This run uses the ASAP7 PDK with modified .lib files. The gates' delay, capacitance and power values were changed, so the results differ from those of the original ASAP7. The other PDK files (.lef, .gds, wire RC) are unchanged.

$ cat src/rtl/uart_arb_pkg.sv
// Shared types and constants for the UART TX arbiter slice.
package uart_arb_pkg;

   localparam int ARB_DATA_W = 8;

   typedef enum logic {
      IDLE = 1'b0,
      LOCK = 1'b1
   } arb_state_t;

endpackage

$ cat src/rtl/uart_rr_pick.sv
// Combinational round-robin picker: chooses the first set request bit
// searching upward from rr_ptr+1, wrapping modulo N. Reusable on the RX side.
module uart_rr_pick #(
   parameter int N = 4
) (
   input  logic [N-1:0]         req,
   input  logic [$clog2(N)-1:0] rr_ptr,
   output logic [N-1:0]         pick,
   output logic                 any
);

   localparam int PW = $clog2(N);

   logic [PW:0]   slot;
   logic [PW-1:0] idx;
   logic          found;

   // Walk the N candidate slots after rr_ptr and keep the first requester seen
   always_comb begin
      pick  = '0;
      found = 1'b0;
      slot  = '0;
      idx   = '0;
      for (int k = 1; k <= N; k++) begin
         slot = {1'b0, rr_ptr} + (PW+1)'(k);
         if (slot >= (PW+1)'(N)) begin
            slot = slot - (PW+1)'(N);
         end
         idx = slot[PW-1:0];
         if (!found && req[idx]) begin
            pick[idx] = 1'b1;
            found     = 1'b1;
         end
      end
   end

   assign any = |req;

endmodule

$ cat src/rtl/uart_tx_arbiter.sv
// Round-robin, packet-locked arbiter sharing one UART TX byte interface
// between NREQ requesters. Optional forced release of a stalled lock is
// enabled by defining UART_ARB_TIMEOUT_EN.
module uart_tx_arbiter
   import uart_arb_pkg::*;
#(
   parameter int NREQ         = 4,
   parameter int LOCK_TIMEOUT = 1024
) (
   input  logic                       clk,
   input  logic                       rst,
   input  logic [NREQ-1:0]            req_valid,
   input  logic [NREQ*ARB_DATA_W-1:0] req_data,
   input  logic [NREQ-1:0]            req_last,
   output logic [NREQ-1:0]            req_ready,
   output logic                       tx_valid,
   output logic [ARB_DATA_W-1:0]      tx_data,
   input  logic                       tx_ready,
   output logic [NREQ-1:0]            grant,
   output logic                       timeout_pulse
);

   localparam int PW = $clog2(NREQ);

   if (NREQ < 2 || NREQ > 16) begin : g_bad_nreq
      $error("uart_tx_arbiter: NREQ must be within 2..16");
   end
   if (LOCK_TIMEOUT < 2) begin : g_bad_timeout
      $error("uart_tx_arbiter: LOCK_TIMEOUT must be at least 2");
   end

   arb_state_t      state;
   arb_state_t      state_nxt;
   logic [NREQ-1:0] grant_nxt;
   logic [NREQ-1:0] pick;
   logic [PW-1:0]   rr_ptr;
   logic [PW-1:0]   rr_ptr_nxt;
   logic [PW-1:0]   owner_idx;
   logic            any_req;
   logic            owner_valid;
   logic            owner_last;
   logic            handshake;
   logic            force_release;

   uart_rr_pick #(.N(NREQ)) u_pick (
      .req    (req_valid),
      .rr_ptr (rr_ptr),
      .pick   (pick),
      .any    (any_req)
   );

   // Turn the one-hot grant into the owner index used as the next rr pointer
   always_comb begin
      owner_idx = '0;
      for (int i = 0; i < NREQ; i++) begin
         if (grant[i]) begin
            owner_idx = PW'(i);
         end
      end
   end

   // Route the owner's byte straight through; grant is zero outside LOCK
   always_comb begin
      tx_data = '0;
      for (int i = 0; i < NREQ; i++) begin
         if (grant[i]) begin
            tx_data = tx_data | req_data[i*ARB_DATA_W +: ARB_DATA_W];
         end
      end
   end

   assign owner_valid = |(req_valid & grant);
   assign owner_last  = |(req_last & grant);
   assign tx_valid    = (state == LOCK) && owner_valid;
   assign req_ready   = ((state == LOCK) && tx_ready) ? grant : '0;
   assign handshake   = tx_valid && tx_ready;

`ifdef UART_ARB_TIMEOUT_EN
   localparam int CW = $clog2(LOCK_TIMEOUT);

   logic [CW-1:0] idle_cnt;
   logic          timeout_q;

   assign force_release = (state == LOCK) && !owner_valid &&
                          (idle_cnt == CW'(LOCK_TIMEOUT - 1));
   assign timeout_pulse = timeout_q;

   // Count owner-idle cycles inside a lock; held at zero outside LOCK so entry starts clean
   always_ff @(posedge clk or posedge rst) begin
      if (rst) begin
         idle_cnt <= '0;
      end else if (state != LOCK || handshake) begin
         idle_cnt <= '0;
      end else if (!owner_valid) begin
         idle_cnt <= idle_cnt + CW'(1);
      end
   end

   // Registered one-cycle pulse marking a forced release
   always_ff @(posedge clk or posedge rst) begin
      if (rst) begin
         timeout_q <= 1'b0;
      end else begin
         timeout_q <= force_release;
      end
   end
`else
   assign force_release = 1'b0;
   assign timeout_pulse = 1'b0;
`endif

   // Arbitration state, current grant and round-robin pointer
   always_ff @(posedge clk or posedge rst) begin
      if (rst) begin
         state  <= IDLE;
         grant  <= '0;
         rr_ptr <= PW'(NREQ - 1);
      end else begin
         state  <= state_nxt;
         grant  <= grant_nxt;
         rr_ptr <= rr_ptr_nxt;
      end
   end

   // Grant for one cycle in IDLE, then hold the lock until the packet ends or is forced out
   always_comb begin
      state_nxt  = state;
      grant_nxt  = grant;
      rr_ptr_nxt = rr_ptr;
      case (state)
         IDLE: begin
            if (any_req) begin
               grant_nxt = pick;
               state_nxt = LOCK;
            end
         end
         LOCK: begin
            if ((handshake && owner_last) || force_release) begin
               grant_nxt  = '0;
               rr_ptr_nxt = owner_idx;
               state_nxt  = IDLE;
            end
         end
         default: begin
            state_nxt = IDLE;
         end
      endcase
   end

endmodule

$ cat config.mk
export PLATFORM = asap7
export DESIGN_NAME = uart_tx_arbiter
export DESIGN_NICKNAME = d
export VERILOG_FILES = /design/src/rtl/uart_arb_pkg.sv /design/src/rtl/uart_rr_pick.sv /design/src/rtl/uart_tx_arbiter.sv
export SDC_FILE = /design/constraint.sdc
export NUM_CORES = 1
export LEC_CHECK = 0
export BC_NLDM_LIB_FILES = /design/modified/asap7sc7p5t_AO_RVT_FF_nldm_211120.lib /design/modified/asap7sc7p5t_INVBUF_RVT_FF_nldm_220122.lib /design/modified/asap7sc7p5t_OA_RVT_FF_nldm_211120.lib /design/modified/asap7sc7p5t_SIMPLE_RVT_FF_nldm_211120.lib /design/modified/asap7sc7p5t_SEQ_RVT_FF_nldm_220123.lib
export BUFFER_PORTS_ARGS = -buffer_cell BUFx4_ASAP7_75t_R
export CAP_MARGIN = 25
export CELL_PAD_IN_SITES_DETAIL_PLACEMENT = 1
export CELL_PAD_IN_SITES_GLOBAL_PLACEMENT = 2
export CORE_ASPECT_RATIO = 2
export CORE_MARGIN = 2.5
export CORE_UTILIZATION = 26
export CORNER = BC
export CTS_CLUSTER_DIAMETER = 25
export CTS_CLUSTER_SIZE = 8
export DETAILED_ROUTE_END_ITERATION = 12
export GPL_TIMING_DRIVEN = 1
export PLACE_DENSITY = 0.84
export SLEW_MARGIN = 40
export SYNTH_ARGS = -nofsm -noshare
export SYNTH_HDL_FRONTEND = slang
export SYNTH_SLANG_ARGS = --single-unit
export TNS_END_PERCENT = 20
$ cat constraint.sdc
# times in ps, capacitances in fF
create_clock -name clk -period 395 [get_ports clk]
set_input_delay 19.75 -clock clk [delete_from_list [all_inputs] [get_ports clk]]
set_output_delay 19.75 -clock clk [all_outputs]
set_load 0.5 [all_outputs]
$ cat asap7_excerpts/config.mk
# Some lines of asap7/config.mk
# A value set with ?= is a default, which the design's own settings replace.
export DONT_USE_CELLS          = *x1p*_ASAP7* *xp*_ASAP7*
export DONT_USE_CELLS          += SDF* ICG*
export PLACE_DENSITY ?= 0.60
export MIN_ROUTING_LAYER       ?= M2
export MIN_CLK_ROUTING_LAYER   ?= M4
export MAX_ROUTING_LAYER       ?= M7
$ cat asap7_excerpts/tech.lef
# Some lines of asap7/lef/asap7_tech_1x_201209.lef
LAYER M2
  TYPE ROUTING ;
  DIRECTION HORIZONTAL ;
  WIDTH 0.018 ;
  PITCH 0.045 0.036 ;
END M2
LAYER M3
  TYPE ROUTING ;
  DIRECTION VERTICAL ;
  PITCH 0.036 ;
  WIDTH 0.018 ;
END M3
LAYER M4
  TYPE ROUTING ;
  DIRECTION HORIZONTAL ;
  PITCH 0.048 ;
  WIDTH 0.024 ;
END M4
LAYER M5
  TYPE ROUTING ;
  DIRECTION VERTICAL ;
  PITCH 0.048 ;
  WIDTH 0.024 ;
END M5
LAYER M6
  TYPE ROUTING ;
  DIRECTION HORIZONTAL ;
  PITCH 0.064 ;
  WIDTH 0.032 ;
END M6
LAYER M7
  TYPE ROUTING ;
  DIRECTION VERTICAL ;
  PITCH 0.064 ;
  WIDTH 0.032 ;
  TYPE ROUTING ;
  DIRECTION VERTICAL ;
END M7
# Some lines of asap7/lef/asap7sc7p5t_28_R_1x_220121a.lef
SITE asap7sc7p5t
  CLASS CORE ;
  SIZE 0.054 BY 0.270 ;
END asap7sc7p5t
$ cat asap7_excerpts/setRC.tcl
# Some lines of asap7/setRC.tcl
# kohm/um and fF/um, for estimates until the routed wires are extracted.
set_layer_rc -layer M2 -resistance 4.62311E-02 -capacitance 1.84542E-01
set_layer_rc -layer M3 -resistance 3.63251E-02 -capacitance 1.53955E-01
set_layer_rc -layer M4 -resistance 2.03083E-02 -capacitance 1.89434E-01
set_layer_rc -layer M5 -resistance 1.93005E-02 -capacitance 1.71593E-01
set_layer_rc -layer M6 -resistance 1.18619E-02 -capacitance 1.76146E-01
set_layer_rc -layer M7 -resistance 1.25311E-02 -capacitance 1.47030E-01
set_wire_rc -signal -resistance 3.23151E-02 -capacitance 1.73323E-01
set_wire_rc -clock -resistance 5.13971E-02 -capacitance 1.44549E-01
$ cat asap7_excerpts/modified/cells.lib
/* modified .lib: these are not the original PDK's values */
/* An excerpt, not the whole library; the values are the modified ones that the flow read. Cells:
   for some kinds of gate, the type with the most total area after synthesis (run 1). It also covers
   part of the worst setup path after layout (run 1). Delay tables are given for some arcs of that
   path, cut to the rows and columns near its slews and loads. Of an arc's conditions, only those
   that set its delay on the path are kept. Further tables are examples, with their first few index
   points only. All files have the units and conditions of the first. Everything else is left out.
   */
/* /design/modified/asap7sc7p5t_AO_RVT_FF_nldm_211120.lib (modified) */
library (asap7sc7p5t_AO_RVT_FF_nldm_211120) {
  delay_model : table_lookup;
  capacitive_load_unit (1,ff);
  leakage_power_unit : "1pW";
  time_unit : "1ps";
  voltage_unit : "1V";
  nom_voltage : 0.77;
  lu_table_template (delay_template_7x7_x1) {
    variable_1 : input_net_transition;
    variable_2 : total_output_net_capacitance;
  }
  power_lut_template (power_template_7x7_x1) {
    variable_1 : input_transition_time;
    variable_2 : total_output_net_capacitance;
  }
  cell (AO221x1_ASAP7_75t_R) {
    area : 0.1458;
    leakage_power () {
      value : 83.0685;
    }
    pin (Y) {
      direction : output;
      function : "(A1 * A2) + (B1 * B2) + (C)";
      max_capacitance : 46.08;
      internal_power () {
        related_pin : "C";
        when : "(!A1 * !A2 * !B1 * !B2)";
        rise_power (power_template_7x7_x1) {
          index_1 ("5, 10");
          index_2 ("0.72, 1.44");
          values ( \
            "0.112724, 0.11724", \
            "0.109417, 0.113722" \
          );
        }
      }
    }
    pin (A1) {
      direction : input;
      capacitance : 0.414274;
    }
    pin (A2) {
      direction : input;
      capacitance : 0.387267;
    }
    pin (B1) {
      direction : input;
      capacitance : 0.450644;
    }
    pin (B2) {
      direction : input;
      capacitance : 0.424693;
    }
    pin (C) {
      direction : input;
      capacitance : 0.422185;
    }
  }
  cell (AOI22x1_ASAP7_75t_R) {
    area : 0.1458;
    pin (Y) {
      direction : output;
      function : "(!A1 * !B1) + (!A1 * !B2) + (!A2 * !B1) + (!A2 * !B2)";
      max_capacitance : 46.08;
      timing () {
        related_pin : "A1";
        timing_sense : negative_unate;
        timing_type : combinational;
        when : "(A2 * !B1 * B2)";
        cell_rise (delay_template_7x7_x1) {
          index_1 ("20, 40");
          index_2 ("1.44, 2.88");
          values ( \
            "16.832, 20.879", \
            "21.8199, 27.0536" \
          );
        }
      }
    }
    pin (A1) {
      direction : input;
      capacitance : 0.947139;
    }
    pin (A2) {
      direction : input;
      capacitance : 1.05462;
    }
    pin (B1) {
      direction : input;
      capacitance : 0.87152;
    }
    pin (B2) {
      direction : input;
      capacitance : 0.986362;
    }
  }
}
/* /design/modified/asap7sc7p5t_INVBUF_RVT_FF_nldm_220122.lib (modified) */
library (asap7sc7p5t_INVBUF_RVT_FF_nldm_211120) {
  lu_table_template (delay_template_7x7_x1) {
    variable_1 : input_net_transition;
    variable_2 : total_output_net_capacitance;
  }
  power_lut_template (power_template_7x7_x1) {
    variable_1 : input_transition_time;
    variable_2 : total_output_net_capacitance;
  }
  cell (BUFx2_ASAP7_75t_R) {
    area : 0.0729;
    leakage_power () {
      value : 108.723;
    }
    pin (Y) {
      direction : output;
      function : "A";
      max_capacitance : 92.16;
      timing () {
        related_pin : "A";
        timing_sense : positive_unate;
        timing_type : combinational;
        cell_rise (delay_template_7x7_x1) {
          index_1 ("5, 10");
          index_2 ("1.44, 2.88");
          values ( \
            "10.0097, 11.8137", \
            "11.2125, 13.0119" \
          );
        }
      }
      internal_power () {
        related_pin : "A";
        rise_power (power_template_7x7_x1) {
          index_1 ("5, 10");
          index_2 ("1.44, 2.88, 5.76");
          values ( \
            "0.126172, 0.13193, 0.138041", \
            "0.122395, 0.127409, 0.133227" \
          );
        }
      }
    }
    pin (A) {
      direction : input;
      capacitance : 0.41547;
    }
  }
  cell (INVx2_ASAP7_75t_R) {
    area : 0.05832;
    pin (Y) {
      direction : output;
      function : "!A";
      max_capacitance : 92.16;
      timing () {
        related_pin : "A";
        timing_sense : negative_unate;
        timing_type : combinational;
        cell_fall (delay_template_7x7_x1) {
          index_1 ("10, 20, 40");
          index_2 ("5.76, 11.52, 23.04");
          values ( \
            "13.1648, 21.1152, 36.8056", \
            "16.6982, 24.7922, 40.5479", \
            "21.6842, 31.8417, 48.2068" \
          );
        }
      }
    }
    pin (A) {
      direction : input;
      capacitance : 0.897906;
    }
  }
  cell (INVx3_ASAP7_75t_R) {
    area : 0.0729;
    leakage_power () {
      value : 83.1713;
    }
    pin (Y) {
      direction : output;
      function : "!A";
      max_capacitance : 92.16;
    }
    pin (A) {
      direction : input;
      capacitance : 1.33243;
    }
  }
}
/* /design/modified/asap7sc7p5t_OA_RVT_FF_nldm_211120.lib (modified) */
library (asap7sc7p5t_OA_RVT_FF_nldm_211120) {
  lu_table_template (delay_template_7x7_x1) {
    variable_1 : input_net_transition;
    variable_2 : total_output_net_capacitance;
  }
  cell (OA21x2_ASAP7_75t_R) {
    area : 0.10206;
    leakage_power () {
      value : 214.291;
    }
    pin (Y) {
      direction : output;
      function : "(A1 * B) + (A2 * B)";
      max_capacitance : 92.16;
      timing () {
        related_pin : "A1";
        timing_sense : positive_unate;
        timing_type : combinational;
        cell_rise (delay_template_7x7_x1) {
          index_1 ("5, 10");
          index_2 ("1.44, 2.88, 5.76");
          values ( \
            "13.5709, 15.7666, 19.5278", \
            "14.839, 17.0352, 20.7934" \
          );
        }
      }
    }
    pin (A1) {
      direction : input;
      capacitance : 0.575072;
    }
    pin (A2) {
      direction : input;
      capacitance : 0.603096;
    }
    pin (B) {
      direction : input;
      capacitance : 0.591779;
    }
  }
}
/* /design/modified/asap7sc7p5t_SIMPLE_RVT_FF_nldm_211120.lib (modified) */
library (asap7sc7p5t_SIMPLE_RVT_FF_nldm_250407) {
  lu_table_template (delay_template_7x7) {
    variable_1 : input_net_transition;
    variable_2 : total_output_net_capacitance;
  }
  cell (AND2x4_ASAP7_75t_R) {
    area : 0.1458;
    pin (Y) {
      direction : output;
      function : "(A * B)";
      max_capacitance : 184.32;
      timing () {
        related_pin : "B";
        timing_sense : positive_unate;
        timing_type : combinational;
        cell_rise (delay_template_7x7) {
          index_1 ("5, 10");
          index_2 ("2.88, 5.76");
          values ( \
            "12.7848, 15.0561", \
            "14.1107, 16.3785" \
          );
        }
      }
    }
    pin (A) {
      direction : input;
      capacitance : 0.801086;
    }
    pin (B) {
      direction : input;
      capacitance : 0.771983;
    }
  }
  cell (AND3x1_ASAP7_75t_R) {
    area : 0.08748;
    cell_leakage_power : 94.1442;
    leakage_power () {
      value : 94.1442;
    }
    pin (Y) {
      direction : output;
      function : "(A * B * C)";
      max_capacitance : 46.08;
    }
    pin (A) {
      direction : input;
      capacitance : 0.463859;
    }
    pin (B) {
      direction : input;
      capacitance : 0.434837;
    }
    pin (C) {
      direction : input;
      capacitance : 0.458246;
    }
  }
  cell (NAND2x1_ASAP7_75t_R) {
    area : 0.08748;
    cell_leakage_power : 120.488;
    leakage_power () {
      value : 120.488;
    }
    pin (Y) {
      direction : output;
      function : "(!A) + (!B)";
      max_capacitance : 46.08;
      timing () {
        related_pin : "A";
        timing_sense : negative_unate;
        timing_type : combinational;
        cell_rise (delay_template_7x7) {
          index_1 ("5, 10, 20");
          index_2 ("0.72, 1.44");
          values ( \
            "5.58356, 7.02518", \
            "6.76367, 8.2139", \
            "8.8519, 10.5774" \
          );
        }
      }
    }
    pin (A) {
      direction : input;
      capacitance : 0.809235;
    }
    pin (B) {
      direction : input;
      capacitance : 0.810412;
    }
  }
  cell (NOR2x1_ASAP7_75t_R) {
    area : 0.08748;
    cell_leakage_power : 43.1205;
    leakage_power () {
      value : 43.1205;
    }
    pin (Y) {
      direction : output;
      function : "(!A * !B)";
      max_capacitance : 46.08;
      timing () {
        related_pin : "A";
        timing_sense : negative_unate;
        timing_type : combinational;
        cell_rise (delay_template_7x7) {
          index_1 ("5, 10, 20");
          index_2 ("0.72, 1.44, 2.88");
          values ( \
            "4.8051, 6.14292, 8.75952", \
            "5.6682, 7.04872, 9.67841", \
            "6.78015, 8.42611, 11.3481" \
          );
        }
      }
    }
    pin (A) {
      direction : input;
      capacitance : 0.969602;
    }
    pin (B) {
      direction : input;
      capacitance : 0.982729;
    }
  }
  cell (OR3x1_ASAP7_75t_R) {
    area : 0.08748;
    pin (Y) {
      direction : output;
      function : "(A) + (B) + (C)";
      max_capacitance : 46.08;
      timing () {
        related_pin : "C";
        timing_sense : positive_unate;
        timing_type : combinational;
        cell_rise (delay_template_7x7) {
          index_1 ("20, 40, 80, 160");
          index_2 ("0.72, 1.44, 2.88");
          values ( \
            "16.0658, 18.3952, 22.7136", \
            "19.4025, 21.7206, 26.0279", \
            "23.5532, 25.9507, 30.2816", \
            "28.309, 30.8674, 35.2707" \
          );
        }
      }
    }
    pin (A) {
      direction : input;
      capacitance : 0.457587;
    }
    pin (B) {
      direction : input;
      capacitance : 0.429231;
    }
    pin (C) {
      direction : input;
      capacitance : 0.452388;
    }
  }
  cell (OR4x1_ASAP7_75t_R) {
    area : 0.10206;
    cell_leakage_power : 77.8507;
    leakage_power () {
      value : 77.8507;
    }
    pin (Y) {
      direction : output;
      function : "(A) + (B) + (C) + (D)";
      max_capacitance : 46.08;
    }
    pin (A) {
      direction : input;
      capacitance : 0.459851;
    }
    pin (B) {
      direction : input;
      capacitance : 0.429551;
    }
    pin (C) {
      direction : input;
      capacitance : 0.428634;
    }
    pin (D) {
      direction : input;
      capacitance : 0.44131;
    }
  }
  cell (TIEHIx1_ASAP7_75t_R) {
    area : 0.04374;
    cell_leakage_power : 1.48754;
    leakage_power () {
      value : 1.48754;
    }
    pin (H) {
      direction : output;
      function : "1";
    }
  }
}
/* /design/modified/asap7sc7p5t_SEQ_RVT_FF_nldm_220123.lib (modified) */
library (asap7sc7p5t_SEQ_RVT_FF_nldm_220123) {
  lu_table_template (delay_template_7x7) {
    variable_1 : input_net_transition;
    variable_2 : total_output_net_capacitance;
  }
  power_lut_template (passive_power_template_7x1) {
    variable_1 : input_transition_time;
  }
  cell (DFFASRHQNx1_ASAP7_75t_R) {
    area : 0.37908;
    leakage_power () {
      value : 284.1;
    }
    pin (QN) {
      direction : output;
      function : "IQN";
      max_capacitance : 46.08;
      timing () {
        related_pin : "CLK";
        timing_sense : non_unate;
        timing_type : rising_edge;
        cell_rise (delay_template_7x7) {
          index_1 ("5, 10");
          index_2 ("0.72, 1.44, 2.88");
          values ( \
            "49.8743, 54.6423, 62.5123", \
            "51.9197, 56.7013, 64.5751" \
          );
        }
      }
    }
    pin (CLK) {
      direction : input;
      capacitance : 0.347175;
      internal_power () {
        when : "(!D * !RESETN * !SETN * !QN)";
        rise_power (passive_power_template_7x1) {
          index_1 ("5, 10, 20");
          values ( \
            "0.30774, 0.303287, 0.298974" \
          );
        }
      }
    }
    pin (D) {
      direction : input;
      capacitance : 0.430166;
    }
    pin (RESETN) {
      direction : input;
      capacitance : 0.554007;
    }
    pin (SETN) {
      direction : input;
      capacitance : 0.803477;
    }
    ff (IQN,IQNN) {
      clear : "!SETN";
      clocked_on : "CLK";
      next_state : "!D";
      preset : "!RESETN";
    }
  }
}
Results with the modified .lib:
; ---- After elaboration in Yosys (flattened, before gate mapping)
; Index checks and enable logic that the tools add are counted.
[op_classes]
muxes = 41
bitwise = 9
n_addsub = 8
reduce_logical = 19
eq_ne = 2
magnitude_cmp = 12
[ops]
columns = op, count
row1 = two-way mux 8 bit, 4
row2 = two-way mux 4 bit, 7
row3 = bitwise OR 8 bit, 3
row4 = two-way mux 1 bit, 14
row5 = greater-or-equal comparator 3 bit (second input constant), 4
row6 = < comparator 2 x 3 -> 1 bit (second input constant), 4
row7 = two-way mux 2 bit, 6
row8 = bitwise OR 4 bit, 3
row9 = OR reduction 4 bit, 3
row10 = logical AND 1 bit, 11
row11 = bitwise AND 4 bit, 2
row12 = binary-select mux 1 bit (select 2 bit), 4
row13 = demux 1 bit (select 2 bit), 4
row14 = greater-or-equal comparator 2 x 1 -> 1 bit (second input constant), 4
row15 = case mux 4 bit (2 select lines), 1
row16 = subtractor 2 x 1 -> 2 bit (second input constant), 4
row17 = adder 2 x 2 -> 3 bit (second input constant), 2
row18 = AND reduction 2 bit, 2
row19 = adder 2 x 1 -> 3 bit (second input constant), 1
row20 = adder 2 x 3 -> 3 bit (second input constant), 1
row21 = logical NOT 1 bit, 3
row22 = != test 2 x 1 -> 1 bit (second input constant), 1
row23 = != test 2 bit (second input constant), 1
row24 = case mux 1 bit (2 select lines), 1
row25 = inverter 1 bit, 1
[word_totals]
output_inout_bits = 18
input_bits = 43
register_bits = 7
wordCells = 94

; ---- Logic depth before layout (Yosys ltp)
; Gate-level depths: netlist (run 1).
[depth]
word_depth = 17
depth_mapped = 7
ltp_nobuf = 5

; ---- Modules after synthesis
; Synthesis (run 1) repeated with hierarchy kept, for this count alone.
[hier_totals]
hier_cells = 101
hier_area_um2 = 12.306
[modules_own_cells]
columns = module, instances, seq_area_each_um2, area_each_um2, cells_each
row1 = uart_tx_arbiter, 1, 2.654, 9.798, 79
row2 = uart_rr_pick, 1, 0.000, 2.508, 22

; ---- Worst setup path after synthesis (run 1)
; OpenSTA, ideal clock, no wires.
[synth_path]
path_kind = reg-to-reg
startpoint = register grant[2]
endpoint = register grant[1]
path_slack_ps = 224.6
t_arrival_ps = 151.0
synth_period_minus_slack_ps = 170.4
setup_ps = 19.4
stages_incl_launch_ff = 7
n_path_buf = 2
required_time_ps = 375.6
path_cell_list = DFFASRHQNx1 INVx2 AOI22x1 AO221x1 BUFx6f AO32x1 BUFx3
[synth_via]
elab_chain_cells = 7
elab_cells_between_ends = 9
cone_classes = eq/ne (1) / bitwise (2) / reduce/logical (6)
[synth_lines]
columns = item, line_no
row1 = start: declaration, uart_tx_arbiter.sv:19  ; output logic [NREQ-1:0] grant,
row2 = start signal: assignment, uart_tx_arbiter.sv:120  ; grant <= grant_nxt;
row3 = bitwise AND 4 bit, uart_tx_arbiter.sv:72  ; assign owner_valid = |(req_valid & grant);
row4 = OR reduction 4 bit, uart_tx_arbiter.sv:72
row5 = logical AND 1 bit, uart_tx_arbiter.sv:74  ; assign tx_valid = (state == LOCK) && owner_valid;
row6 = logical AND 1 bit, uart_tx_arbiter.sv:76  ; assign handshake = tx_valid && tx_ready;
row7 = logical AND 1 bit *, uart_tx_arbiter.sv:138  ; if ((handshake && owner_last) || force_release) begin
row8 = != test 2 x 1 -> 1 bit (no line) *, --
row9 = AND reduction 2 bit (no line) *, --
; Mark *: on every way between the ends. The rest lies on a longest branch, timed or not.
; A chain may end at the register's enable or synchronous reset.

; ---- Worst setup path after layout (run 1)
[layout_path]
startpoint = register grant[2]
endpoint = register rr_ptr[1]
[layout_via]
elab_chain_cells = 6
elab_cells_between_ends = 10
cone_classes = mux (2) / bitwise (2) / reduce/logical (6)
[layout_lines]
columns = item, line_no
row1 = bitwise AND 4 bit, uart_tx_arbiter.sv:72
row2 = OR reduction 4 bit, uart_tx_arbiter.sv:72
row3 = logical AND 1 bit, uart_tx_arbiter.sv:74
row4 = logical AND 1 bit, uart_tx_arbiter.sv:76
row5 = logical AND 1 bit, uart_tx_arbiter.sv:138
row6 = AND reduction 2 bit (no line), --
row7 = end signal: assignment, uart_tx_arbiter.sv:117  ; rr_ptr <= PW'(NREQ - 1);
row8 = end signal: assignment, uart_tx_arbiter.sv:121  ; rr_ptr <= rr_ptr_nxt;
row9 = end: declaration, uart_tx_arbiter.sv:36  ; logic [PW-1:0] rr_ptr;
; Several ways; a longest one is shown, not always the timed one.

; ---- Use of the excerpt's cells after synthesis (run 1)
[synth_cells_by_type]
columns = cell_type, count, total_area_um2
row1 = DFFASRHQNx1, 7, 2.654
row2 = AO221x1, 9, 1.312
row3 = BUFx2, 14, 1.021
row4 = AOI22x1, 4, 0.583
row5 = NAND2x1, 5, 0.437
row6 = INVx3, 5, 0.364
row7 = AND3x1, 4, 0.350
row8 = NOR2x1, 4, 0.350
row9 = OA21x2, 3, 0.306
row10 = AND2x4, 1, 0.146
row11 = OR4x1, 1, 0.102
row12 = OR3x1, 1, 0.087
row13 = INVx2, 1, 0.058
row14 = TIEHIx1, 1, 0.044
row15 = other types (13), 38, 4.155
row16 = all cells, 98, 11.970

; ---- Worst setup path after layout (run 1), arc by arc
; Extracted parasitics: loads include the wires, and delays are computed at the effective capacitance, not at the whole load.
[layout_launch]
path_kind = reg-to-reg
launch_clk_at_ps = 19.3
[layout_path_arcs]
columns = cell_type, arc, edges, wire_delay_in_ps, input_transition_ps, load_cap_fF, cell_delay_ps, t_out_ps
row1 = DFFASRHQNx1, CLK -> QN, rise -> rise, 0.0, 7.1, 2.61, 61.8, 81.1
row2 = INVx2, A -> Y, rise -> fall, 0.1, 35.0, 7.82, 23.5, 104.8
row3 = AOI22x1, A1 -> Y, fall -> rise, 0.7, 32.8, 1.62, 20.6, 126.1
row4 = AO221x1, A1 -> Y, rise -> rise, 0.1, 24.5, 6.05, 44.3, 170.5
row5 = OR3x1, C -> Y, rise -> rise, 0.8, 45.2, 0.93, 20.6, 191.9
row6 = AND2x4, B -> Y, rise -> rise, 0.1, 9.6, 0.51, 12.1, 204.2
[layout_capture]
t_arrival_ps = 204.2
required_time_ps = 396.7
path_slack_ps = 192.5

Results with the modified .lib:
==> run summary, run 1 <==
clk slew on worst S/H paths - 7 ps
number of routed nets with antenna violations - 0
placer congestion estimate - 0.485
worst reg2reg setup slack - 192 ps
clock buffer count from CTS - 3
Post-Route Utilization - 42.2%
min Tclk post-route - 203 ps
distinct cell type count after synthesis - 27
Slew @ Worst Pin - 70.7 ps
reg2reg path depth - 5
WP data arrival - 204 ps
syn_area_per_cell - 0.122 um2
Post-synth ARST share - 100%
status - finished, final reports clean
drt pass-1 iters - 2
Via Count - 1096
Mapped Area - 12.0 um2
Vias/cell - 5.17
Startpoint Class - register
post-place setup slack - 194 ps
post-CTS setup buffers - 0
sequential-to-total area share from yosys stat - 22.2%
max-slew violation count - 0
Post-Syn Instances - 98
cts hold-fix bufs - 0
CTS tree - built
Fillers - 312
Clock Sinks - 7
Antenna Cells - 0
total core area - 43.6 um2
final hold vios - 0
top sig layer - M5
largest net degree at the start of global routing - 15
crit end category - register
Top FF cell, synth - DFFASRHQNx1
Post-DP HPWL - 421 um
Synth area leaders - DFFASRHQNx1, AO221x1, AO22x1, BUFx2, BUFx6f
LEAKAGE - 0.0122 uW
worst min path class - in2async
RSZ-0062 raised after global routing - no
leading area contributor after synthesis - DFFASRHQNx1
synth warn - 1
Req. time, crit path - 397 ps
commonest non-fill, non-tap cell in the layout - BUFx4
Peak supply drop - 3.08 mV
H-Tree Depth - 1
FP Rows - 34
# resized after CTS - 0
DRT iter0 DRCs - 60
FF-to-FF Start - grant[2]
WL/cell - 2.26 um
Setup Viol. Count Final - 0
drt drc - 0
Total Neg Setup Slack - 0 ps
CTS Root Cell - BUFx2
Tot GR Track Use - 4.01%
Nets - 188
worst-skew pair later-pin latency - 20 ps
critical path class - reg2reg
relative slew slack - 77.9%
routed length on M2 - 182 um
Final period util - 51.3%
Remaining Overflow, GRT - 0
final wirelength - 480 um
largest fanout on the critical path - 13
Max Fclk - 4940 MHz
Die Y - 14.6 um
CTS max path bufs - 2
fraction of layout cells with a size suffix above 1 - 51.4%
M3 Wirelength - 194 um
commonest cells after routing, fill and taps aside - BUFx4, AO221x1, AO21x1, AO22x1
area share of the largest cell type after synthesis - 22.2%
Power Density - 11300 nW/um2
Worst R2R End - rr_ptr[1]
Initial Util - 27.4%
worst setup margin - 192 ps
M4 Routed Length - 91 um
die area - 143 um2
I/O Buffers - 59
Layout Skew - 0.814 ps
first-pass GRT wire length - 711 um
flops & latches, synth - 7
maxcap violations - 0
vias in the first global route - 1091
P&R area growth vs syn - 53.7%
die width - 9.80 um
I/O Pins - 61
## area by class of cell
class                   count  area [um2]  share of cell area [%]
well taps                  68        1.98                    10.8
clock buffers               4       0.292                    1.58
inverters                   8       0.510                    2.77
flip-flops and latches      7        2.65                    14.4
repair buffers             59        6.02                    32.7
tie cells                   8       0.350                    1.90
multi-input cells          58        6.59                    35.8
## synth_stat cells, types with 2 or more instances
| cell | count |
|---|---|
| BUFx3 | 3 |
| AO221x1 | 9 |
| BUFx6f | 5 |
| OA21x2 | 3 |
| NOR2x1 | 4 |
| AND3x1 | 4 |
| OAI22x1 | 2 |
| BUFx2 | 14 |
| NAND2x1 | 5 |
| AND4x1 | 2 |
| DFFASRHQNx1 | 7 |
| AOI22x1 | 4 |
| AO22x1 | 8 |
| AO32x1 | 2 |
| OAI21x1 | 2 |
| INVx3 | 5 |
| AO21x1 | 8 |
| INVx1 | 2 |
## worst max-delay path, stage by stage (launching register included)
cell         delay, ps
DFFASRHQNx1         62
INVx2               24
AOI22x1             21
AO221x1             44
OR3x1               21
AND2x4              12
## flip-flops by register name, summed over array words and instances (netlist names)
register,count
grant,4
rr_ptr,2
state,1
## per-stage QoR
step	cell area (um2)	power (uW)	cells	hold WS [ps]
floorplan	12.2	161	104	12.2
global placement	18.1	193	208	23.3
detailed placement	18.1	196	208	23.1
CTS	18.4	211	212	2.38
global route	18.4	221	212	2.59
finish	18.4	207	212	2.26
## how the worst max path moves through the flow
stage / start / to / cells after the start
after floorplan: grant[2] / grant[1] / 6
after global placement: grant[2] / rr_ptr[1] / 5
after detailed placement: grant[2] / rr_ptr[1] / 5
after CTS: grant[2] / rr_ptr[1] / 5
after global routing: grant[2] / rr_ptr[1] / 5
final: grant[2] / rr_ptr[1] / 5
## logic make-up after synthesis
family                 share of synthesized area, %
AO/OA/AOI/OAI                                  40.3
buffers and inverters                          22.0
flip-flops                                     22.2
other                                         0.731
AND/OR/NAND/NOR                                14.7
## power breakdown
group	total, uW	internal [uW]	leakage, uW	switching (uW)
clock	15.1	7.47	0.000217	7.62
sequential	54.2	37.0	0.00119	17.2
combinational	138	77.3	0.0108	60.6
## per-layer routing
layer | vias up | GRT usage, %
M7 | - | 0
M6 | 0 | 0
M5 | 0 | 0.785
M4 | 12 | 3.75
M3 | 77 | 7.16
M2 | 577 | 8.04
M1 | 430 | -
(Power assumes the default switching activity.)
==> inputs of run 2 (changes only) <==
- ABC_AREA: default -> 1
- PLACE_DENSITY: 0.84 -> 0.75
- clock period: 395 -> 186 ps (I/O delays scaled with it)
Results with the modified .lib:
==> run 2 against run 1 <==
  * Synthesized cell count is 68% higher
  * Count of clock-buffer cells in the layout did not move
  * Wire length increased by 31%
  * Combinational power rose to 4.3 times the previous value
  * Sequential power is 54% higher
  * Clock skew up 0.16 ps
  * Non-clock buffer count grew 12
  * Register-to-register slack got worse by 180 ps
  * Sequential share of layout area is 4.9 points lower
  * Hold slack better by 1.4 ps
  * Sequential cell count stayed put
  * Critical endpoint is now tx_data[5]
==> run summary, run 2 <==
die area - 190 um2 (was 143 um2)
total core area - 71.9 um2 (was 43.6 um2)
Clock power frac - 8.4% (was 7.3%)
M3 Wirelength - 298 um (was 194 um)
Antenna Cells - 0 (unchanged)
number of routed nets with antenna violations - 0 (unchanged)
Synth area leaders - NAND2x1, NAND3x1, DFFASRHQNx1, NAND2x2, AO22x1 (was DFFASRHQNx1, AO221x1, AO22x1, BUFx2, BUFx6f)
Post-Syn Instances - 165 (was 98)
Reg with most FFs - grant (unchanged)
Remaining Overflow, GRT - 0 (unchanged)
M4 Routed Length - 75 um (was 91 um)
Initial Util - 26.8% (was 27.4%)
WL/cell - 2.00 um (was 2.26 um)
Tot GR Track Use - 4.07% (was 4.01%)
Largest regs - grant x4, rr_ptr x2, state x1 (unchanged)
crit end category - output pin (was register)
worst-skew pair later-pin latency - 27 ps (was 20 ps)
DRT iter0 DRCs - 28 (was 60)
Peak supply drop - 3.37 mV (was 3.08 mV)
top sig layer - M5 (unchanged)
Internal Power - 338 uW (was 122 uW)
sw frac - 54.5% (was 41.2%)
critical path class - reg2out (was reg2reg)
drt pass-1 iters - 3 (was 2)
die width - 11.1 um (was 9.80 um)
Mapped Area - 19.3 um2 (was 12.0 um2)
Vias/cell - 4.87 (was 5.17)
Post-DP HPWL - 570 um (was 421 um)
RSZ-0062 raised after global routing - no (unchanged)
Clock Sinks - 7 (unchanged)
relative slew slack - 84.9% (was 77.9%)
syn_area_per_cell - 0.117 um2 (was 0.122 um2)
CTS tree - built (unchanged)
commonest non-fill, non-tap cell in the layout - BUFx4 (unchanged)
maxcap violations - 0 (unchanged)
flops & latches, synth - 7 (unchanged)
leading area contributor after synthesis - NAND2x1 (was DFFASRHQNx1)
Layout Skew - 0.974 ps (was 0.814 ps)
Startpoint Class - register (unchanged)
Die Y - 17.2 um (was 14.6 um)
vias in the first global route - 1587 (was 1091)
Nets - 271 (was 188)
commonest cells in the netlist - NAND2x1, NAND3x1, BUFx2, AND2x2, AO21x1 (was BUFx2, AO221x1, AO21x1, AO22x1, DFFASRHQNx1)
largest net degree at the start of global routing - 14 (was 15)
max-slew violation count - 0 (unchanged)
Final period util - 95.3%
drt drc - 0 (unchanged)
final non-filler cell total - 315 (was 212)
P&R area growth vs syn - 45.0% (was 53.7%)
Max Fclk - 5640 MHz
family with the most delay on the worst path - flip-flops (was compound AO/OA/AOI/OAI gates)
combinational cell fraction of total power - 80.5% (was 66.6%)
first-pass GRT wire length - 930 um (was 711 um)
routed length on M2 - 214 um (was 182 um)
max FFs per register - 4 (unchanged)
Via Count - 1533 (was 1096)
Setup Viol. Count Final - 0 (unchanged)
LEAKAGE - 0.0234 uW (was 0.0122 uW)
critical path's slowest cell - DFFASRHQNx1 (unchanged)
FP Rows - 44 (was 34)
synth warn - 1 (unchanged)
I/O Pins - 61 (unchanged)
final wirelength - 629 um (was 480 um)
fraction of layout cells with a size suffix above 1 - 50.2% (was 51.4%)
count leader, synth - NAND2x1 (was BUFx2)
H-Tree Depth - 1 (unchanged)
NetSw - 406 uW (was 85.4 uW)
commonest cells after routing, fill and taps aside - BUFx4, NAND2x1, NAND3x1 (was BUFx4, AO221x1, AO21x1, AO22x1)
Req. time, crit path - 177 ps (was 397 ps)
placer congestion estimate - 0.516 (was 0.485)
Power Density - 26600 nW/um2 (was 11300 nW/um2)
distinct cell type count after synthesis - 26 (was 27)
placed insts - 305 (was 208)
I/O Buffers - 59 (unchanged)
sequential-to-total area share from yosys stat - 13.8% (was 22.2%)
min Tclk post-route - 177 ps
CP bufs+invs - 3 (was 1)
clk slew on worst S/H paths - 8 ps (was 7 ps)
Total Neg Setup Slack - 0 ps (unchanged)
Slew @ Worst Pin - 48.2 ps (was 70.7 ps)
sequential power share - 11.2% (was 26.1%)
Top FF cell, synth - DFFASRHQNx1 (unchanged)
worst min path class - in2async (unchanged)
highest cell delay on the worst timing path - 57 ps (was 62 ps)
status - finished, final reports clean (unchanged)
area share of the largest cell type after synthesis - 15.9% (was 22.2%)
WP data arrival - 168 ps (was 204 ps)
clock buffer count from CTS - 3 (unchanged)
CTS Root Cell - BUFx4 (was BUFx2)
Design Power - 745 uW (was 207 uW)
crit path cell chain - INVx2 > BUFx3 > AND2x2 > AO21x1 > OR2x2 > BUFx4 (was INVx2 > AOI22x1 > AO221x1 > OR3x1 > AND2x4)
CTS max path bufs - 2 (unchanged)
Post-synth ARST share - 100% (unchanged)
final hold vios - 0 (unchanged)
largest fanout on the critical path - 7 (was 13)
==> run 2: cell families (layout without fill, tap and decap cells) <==
kind of cell,Yosys count,after routing,synth area share (%)
simple gates,99,99,57.7
buf+inv,33,89,13.9
compound gates,24,24,14.1
flops,7,7,13.8
other cells,2,8,0.454
==> run 2: worst paths after layout <==
| check | startpoint | cells after the start | slack [ps] | endpoint |
|---|---|---|---|---|
| worst max-delay path | grant[3] | 6 | 9 | tx_data[5] |
| worst min-delay path | rst | 4 | 4 | grant[1] |
| worst max register to register | rr_ptr[0] | 12 | 17 | grant[2] |
| worst min register to register | grant[3] | 2 | 61 | rr_ptr[1] |
| max in group asynchronous | rst | 4 | 148 | rr_ptr[1] |
| min in group clk | req_last[1] | 6 | 8 | state |
==> run 2: worst min-delay path, stage by stage <==
cell   delay (ps)
BUFx2           8
BUFx4          13
BUFx2           9
INVx1          20
==> run 2: power groups by stage <==
stage | sequential [uW] | clock [uW] | combinational, uW
finish | 83.2 | 62.3 | 599
global route | 84.5 | 66.3 | 640
CTS | 83.3 | 63.2 | 609
detailed placement | 85.2 | 0 | 598
global placement | 84.9 | 0 | 594
floorplan | 86.6 | 0 | 495
==> run 2: metrics by stage <==
step	utilization [%]	setup slack (ps)	hold WS (ps)	instance area, um2
5_1_grt	38.9	0.0204	4.48	27.9
3_5_place_dp	37.4	18.6	12.9	26.8
2_1_floorplan	-	25.6	1.72	19.5
4_1_cts	38.8	3.46	3.02	27.9
6_report	38.9	8.76	3.67	27.9
3_3_place_gp	37.4	18.7	12.6	26.8
==> run 2: repair_timing <==
| action | in CTS | in global routing |
|---|---|---|
| resized for setup | 1 | 0 |
| setup buffers | 3 | 1 |
| hold buffers | 2 | 0 |
| hold endpoints to repair | 7 | 0 |
| setup endpoints to repair | 5 | 1 |
==> run 2: area by class of cell <==
cell class	instances	area, um2
Tap cell	88	2.57
Clock buffer	4	0.539
Tie cell	8	0.350
Inverter	14	0.889
Multi-Input combinational cell	123	13.9
Fill cell	486	43.9
Timing Repair Buffer	71	7.10
Sequential cell	7	2.65
==> run 2: metal layers <==
metal  global-route usage, %  vias to the layer above
M7                         0                        -
M6                         0                        0
M5                      2.63                        0
M4                      1.82                       21
M3                      8.11                       84
M2                      7.29                      789
M1                         -                      639
==> inputs of run 3 (changes only) <==
- CORE_UTILIZATION: 26 -> 27
- CTS_BUF_LIST: default -> BUFx8_ASAP7_75t_R
- HOLD_SLACK_MARGIN: default -> 15.0
- PLACE_DENSITY: 0.75 -> 0.77
Results with the modified .lib:
==> run 3 against run 2 <==
  * Power fell by 1.1%
  * Maximum frequency shrank 1.6%
  * Sequential power grew 1%
  * Clock skew decreased by 0.49 ps
  * Die area decreased by 2.3%
  * Core utilization up 2.4 points
  * Final area increased by 0.89%
  * Final cell count is 0.95% higher
  * Setup slack got worse by 2.8 ps
  * Highest routed layer unchanged
  * Critical path type unchanged
==> run summary, run 3 (synthesis gave the netlist of run 2 again) <==
worst reg2reg setup slack - 11 ps (was 17 ps)
clk slew on worst S/H paths - 6 ps (was 8 ps)
Post-DP HPWL - 555 um (was 570 um)
Total Neg Setup Slack - 0 ps (unchanged)
die area - 186 um2 (was 190 um2)
Fillers - 481 (was 486)
register area - 2.65 um2 (unchanged)
Slew @ Worst Pin - 41.1 ps (was 48.2 ps)
Nets - 276 (was 271)
Power Density - 26100 nW/um2 (was 26600 nW/um2)
FP Rows - 43 (was 44)
WP data arrival - 171 ps (was 168 ps)
FF-to-FF Start - grant[3] (was rr_ptr[0])
Setup Viol. Count Final - 0 (unchanged)
CTS max path bufs - 2 (unchanged)
Remaining Overflow, GRT - 0 (unchanged)
fraction of layout cells with a size suffix above 1 - 50.4% (was 50.2%)
Largest regs - grant x4, rr_ptr x2, state x1 (unchanged)
post-CTS setup buffers - 0 (was 3)
Startpoint Class - register (unchanged)
Layout Skew - 0.479 ps (was 0.974 ps)
largest fanout on the critical path - 9 (was 7)
dpl cell area - 27.0 um2 (was 26.8 um2)
Vias/cell - 4.82 (was 4.87)
critical path class - reg2out (unchanged)
maxcap violations - 0 (unchanged)
final hold vios - 0 (unchanged)
Clock Sinks - 7 (unchanged)
WL/cell - 1.91 um (was 2.00 um)
crit end category - output pin (unchanged)
max FFs per register - 4 (unchanged)
Die Y - 16.9 um (was 17.2 um)
CTS tree - built (unchanged)
clock buffer count from CTS - 3 (unchanged)
DRT iter0 DRCs - 21 (was 28)
final non-filler cell total - 318 (was 315)
max-slew violation count - 0 (unchanged)
placed insts - 305 (unchanged)
number of routed nets with antenna violations - 0 (unchanged)
worst-skew pair later-pin latency - 24 ps (was 27 ps)
relative slew slack - 87.2% (was 84.9%)
I/O Buffers - 59 (unchanged)
placer congestion estimate - 0.479 (was 0.516)
drt pass-1 iters - 2 (was 3)
Peak supply drop - 8.88 mV (was 3.37 mV)
Max Fclk - 5550 MHz (was 5640 MHz)
commonest non-fill, non-tap cell in the layout - BUFx4 (unchanged)
largest net degree at the start of global routing - 15 (was 14)
P&R area growth vs syn - 46.3% (was 45.0%)
I/O Pins - 61 (unchanged)
commonest cells after routing, fill and taps aside - BUFx4, NAND2x1, NAND3x1 (unchanged)
LEAKAGE - 0.0235 uW (was 0.0234 uW)
final instance area - 28.2 um2 (was 27.9 um2)
Initial Util - 28.2% (was 26.8%)
post-place setup slack - 14.5 ps (was 18.6 ps)
drt drc - 0 (unchanged)
min Tclk post-route - 180 ps (was 177 ps)
CTS Root Cell - BUFx8 (was BUFx4)
Reg with most FFs - grant (unchanged)
first-pass GRT wire length - 921 um (was 930 um)
worst setup margin - 5.93 ps (was 8.76 ps)
Worst R2R End - rr_ptr[1] (was grant[2])
Design Power - 736 uW (was 745 uW)
vias in the first global route - 1658 (was 1587)
Antenna Cells - 0 (unchanged)
Final period util - 96.8% (was 95.3%)
RSZ-0062 raised after global routing - no (unchanged)
Req. time, crit path - 177 ps (about the same)
final wirelength - 608 um (was 629 um)
H-Tree Depth - 1 (unchanged)
worst min path class - in2async (unchanged)
Via Count - 1532 (was 1533)
total core area - 68.3 um2 (was 71.9 um2)
reg2reg path depth - 7 (was 12)
status - finished, final reports clean (unchanged)
area of the multi-input gates - 13.9 um2 (unchanged)
Tot GR Track Use - 4.00% (was 4.07%)
die width - 11.0 um (was 11.1 um)
crit path launch - grant[0] (was grant[3])
[run 3: cell types whose count changed in the layout (fill, tap and decap cells not counted), sizes merged]
cell,before,now
INV,14,15
BUF,75,79
[run 3: repair_timing]
action / in CTS / in global routing
setup endpoints to repair: 0 / 4
resized for setup: 0 / 1
hold endpoints to repair: 11 / 0
hold buffers: 9 / 0
[run 3: layout make-up]
cell class                      instances  share of cell area, %
Timing Repair Buffer                   76                   26.2
Sequential cell                         7                   9.41
Multi-Input combinational cell        123                   49.1
Clock buffer                            3                   1.86
Inverter                               14                   3.15
Tap cell                               86                   8.89
Tie cell                                8                   1.24
Clock inverter                          1                  0.155
[run 3: power breakdown]
part / switching (uW) / internal [uW]
clock: 19.2 / 41.6
sequential: 8.85 / 75.4
combinational: 371 / 220
[run 3: worst max-delay path by stage]
stage / end / slack [ps] / cells past startpoint
after floorplan: grant[0] / 26 / 11
after global placement: rr_ptr[1] / 16 / 6
after detailed placement: rr_ptr[1] / 14 / 6
after CTS: tx_data[7] / 3 / 5
after global routing: tx_data[0] / 2 / 6
final: tx_data[6] / 6 / 6
[run 3: metal layers]
metal  vias to the layer above  wire (um)  global-route usage [%]
M7                           -          0                       0
M6                           0          0                       0
M5                           0         68                    3.07
M4                          28         47                    1.56
M3                          65        306                    8.66
M2                         790        186                    6.19
M1                         649          -                       -
[run 3: worst max-delay path: stages (launching register included)]
cell and delay [ps]:
DFFASRHQNx1 52, INVx2 18, BUFx3 16, AND2x2 13, AO21x1 15, OR2x2 17, BUFx4 14
[run 3: stage by stage]
stage	utilization, %	hold WS, ps
finish	41.3	15.8
global route	41.3	17.1
CTS	41.2	16.3
detailed placement	39.4	12.8
global placement	39.4	12.6
floorplan	-	1.72
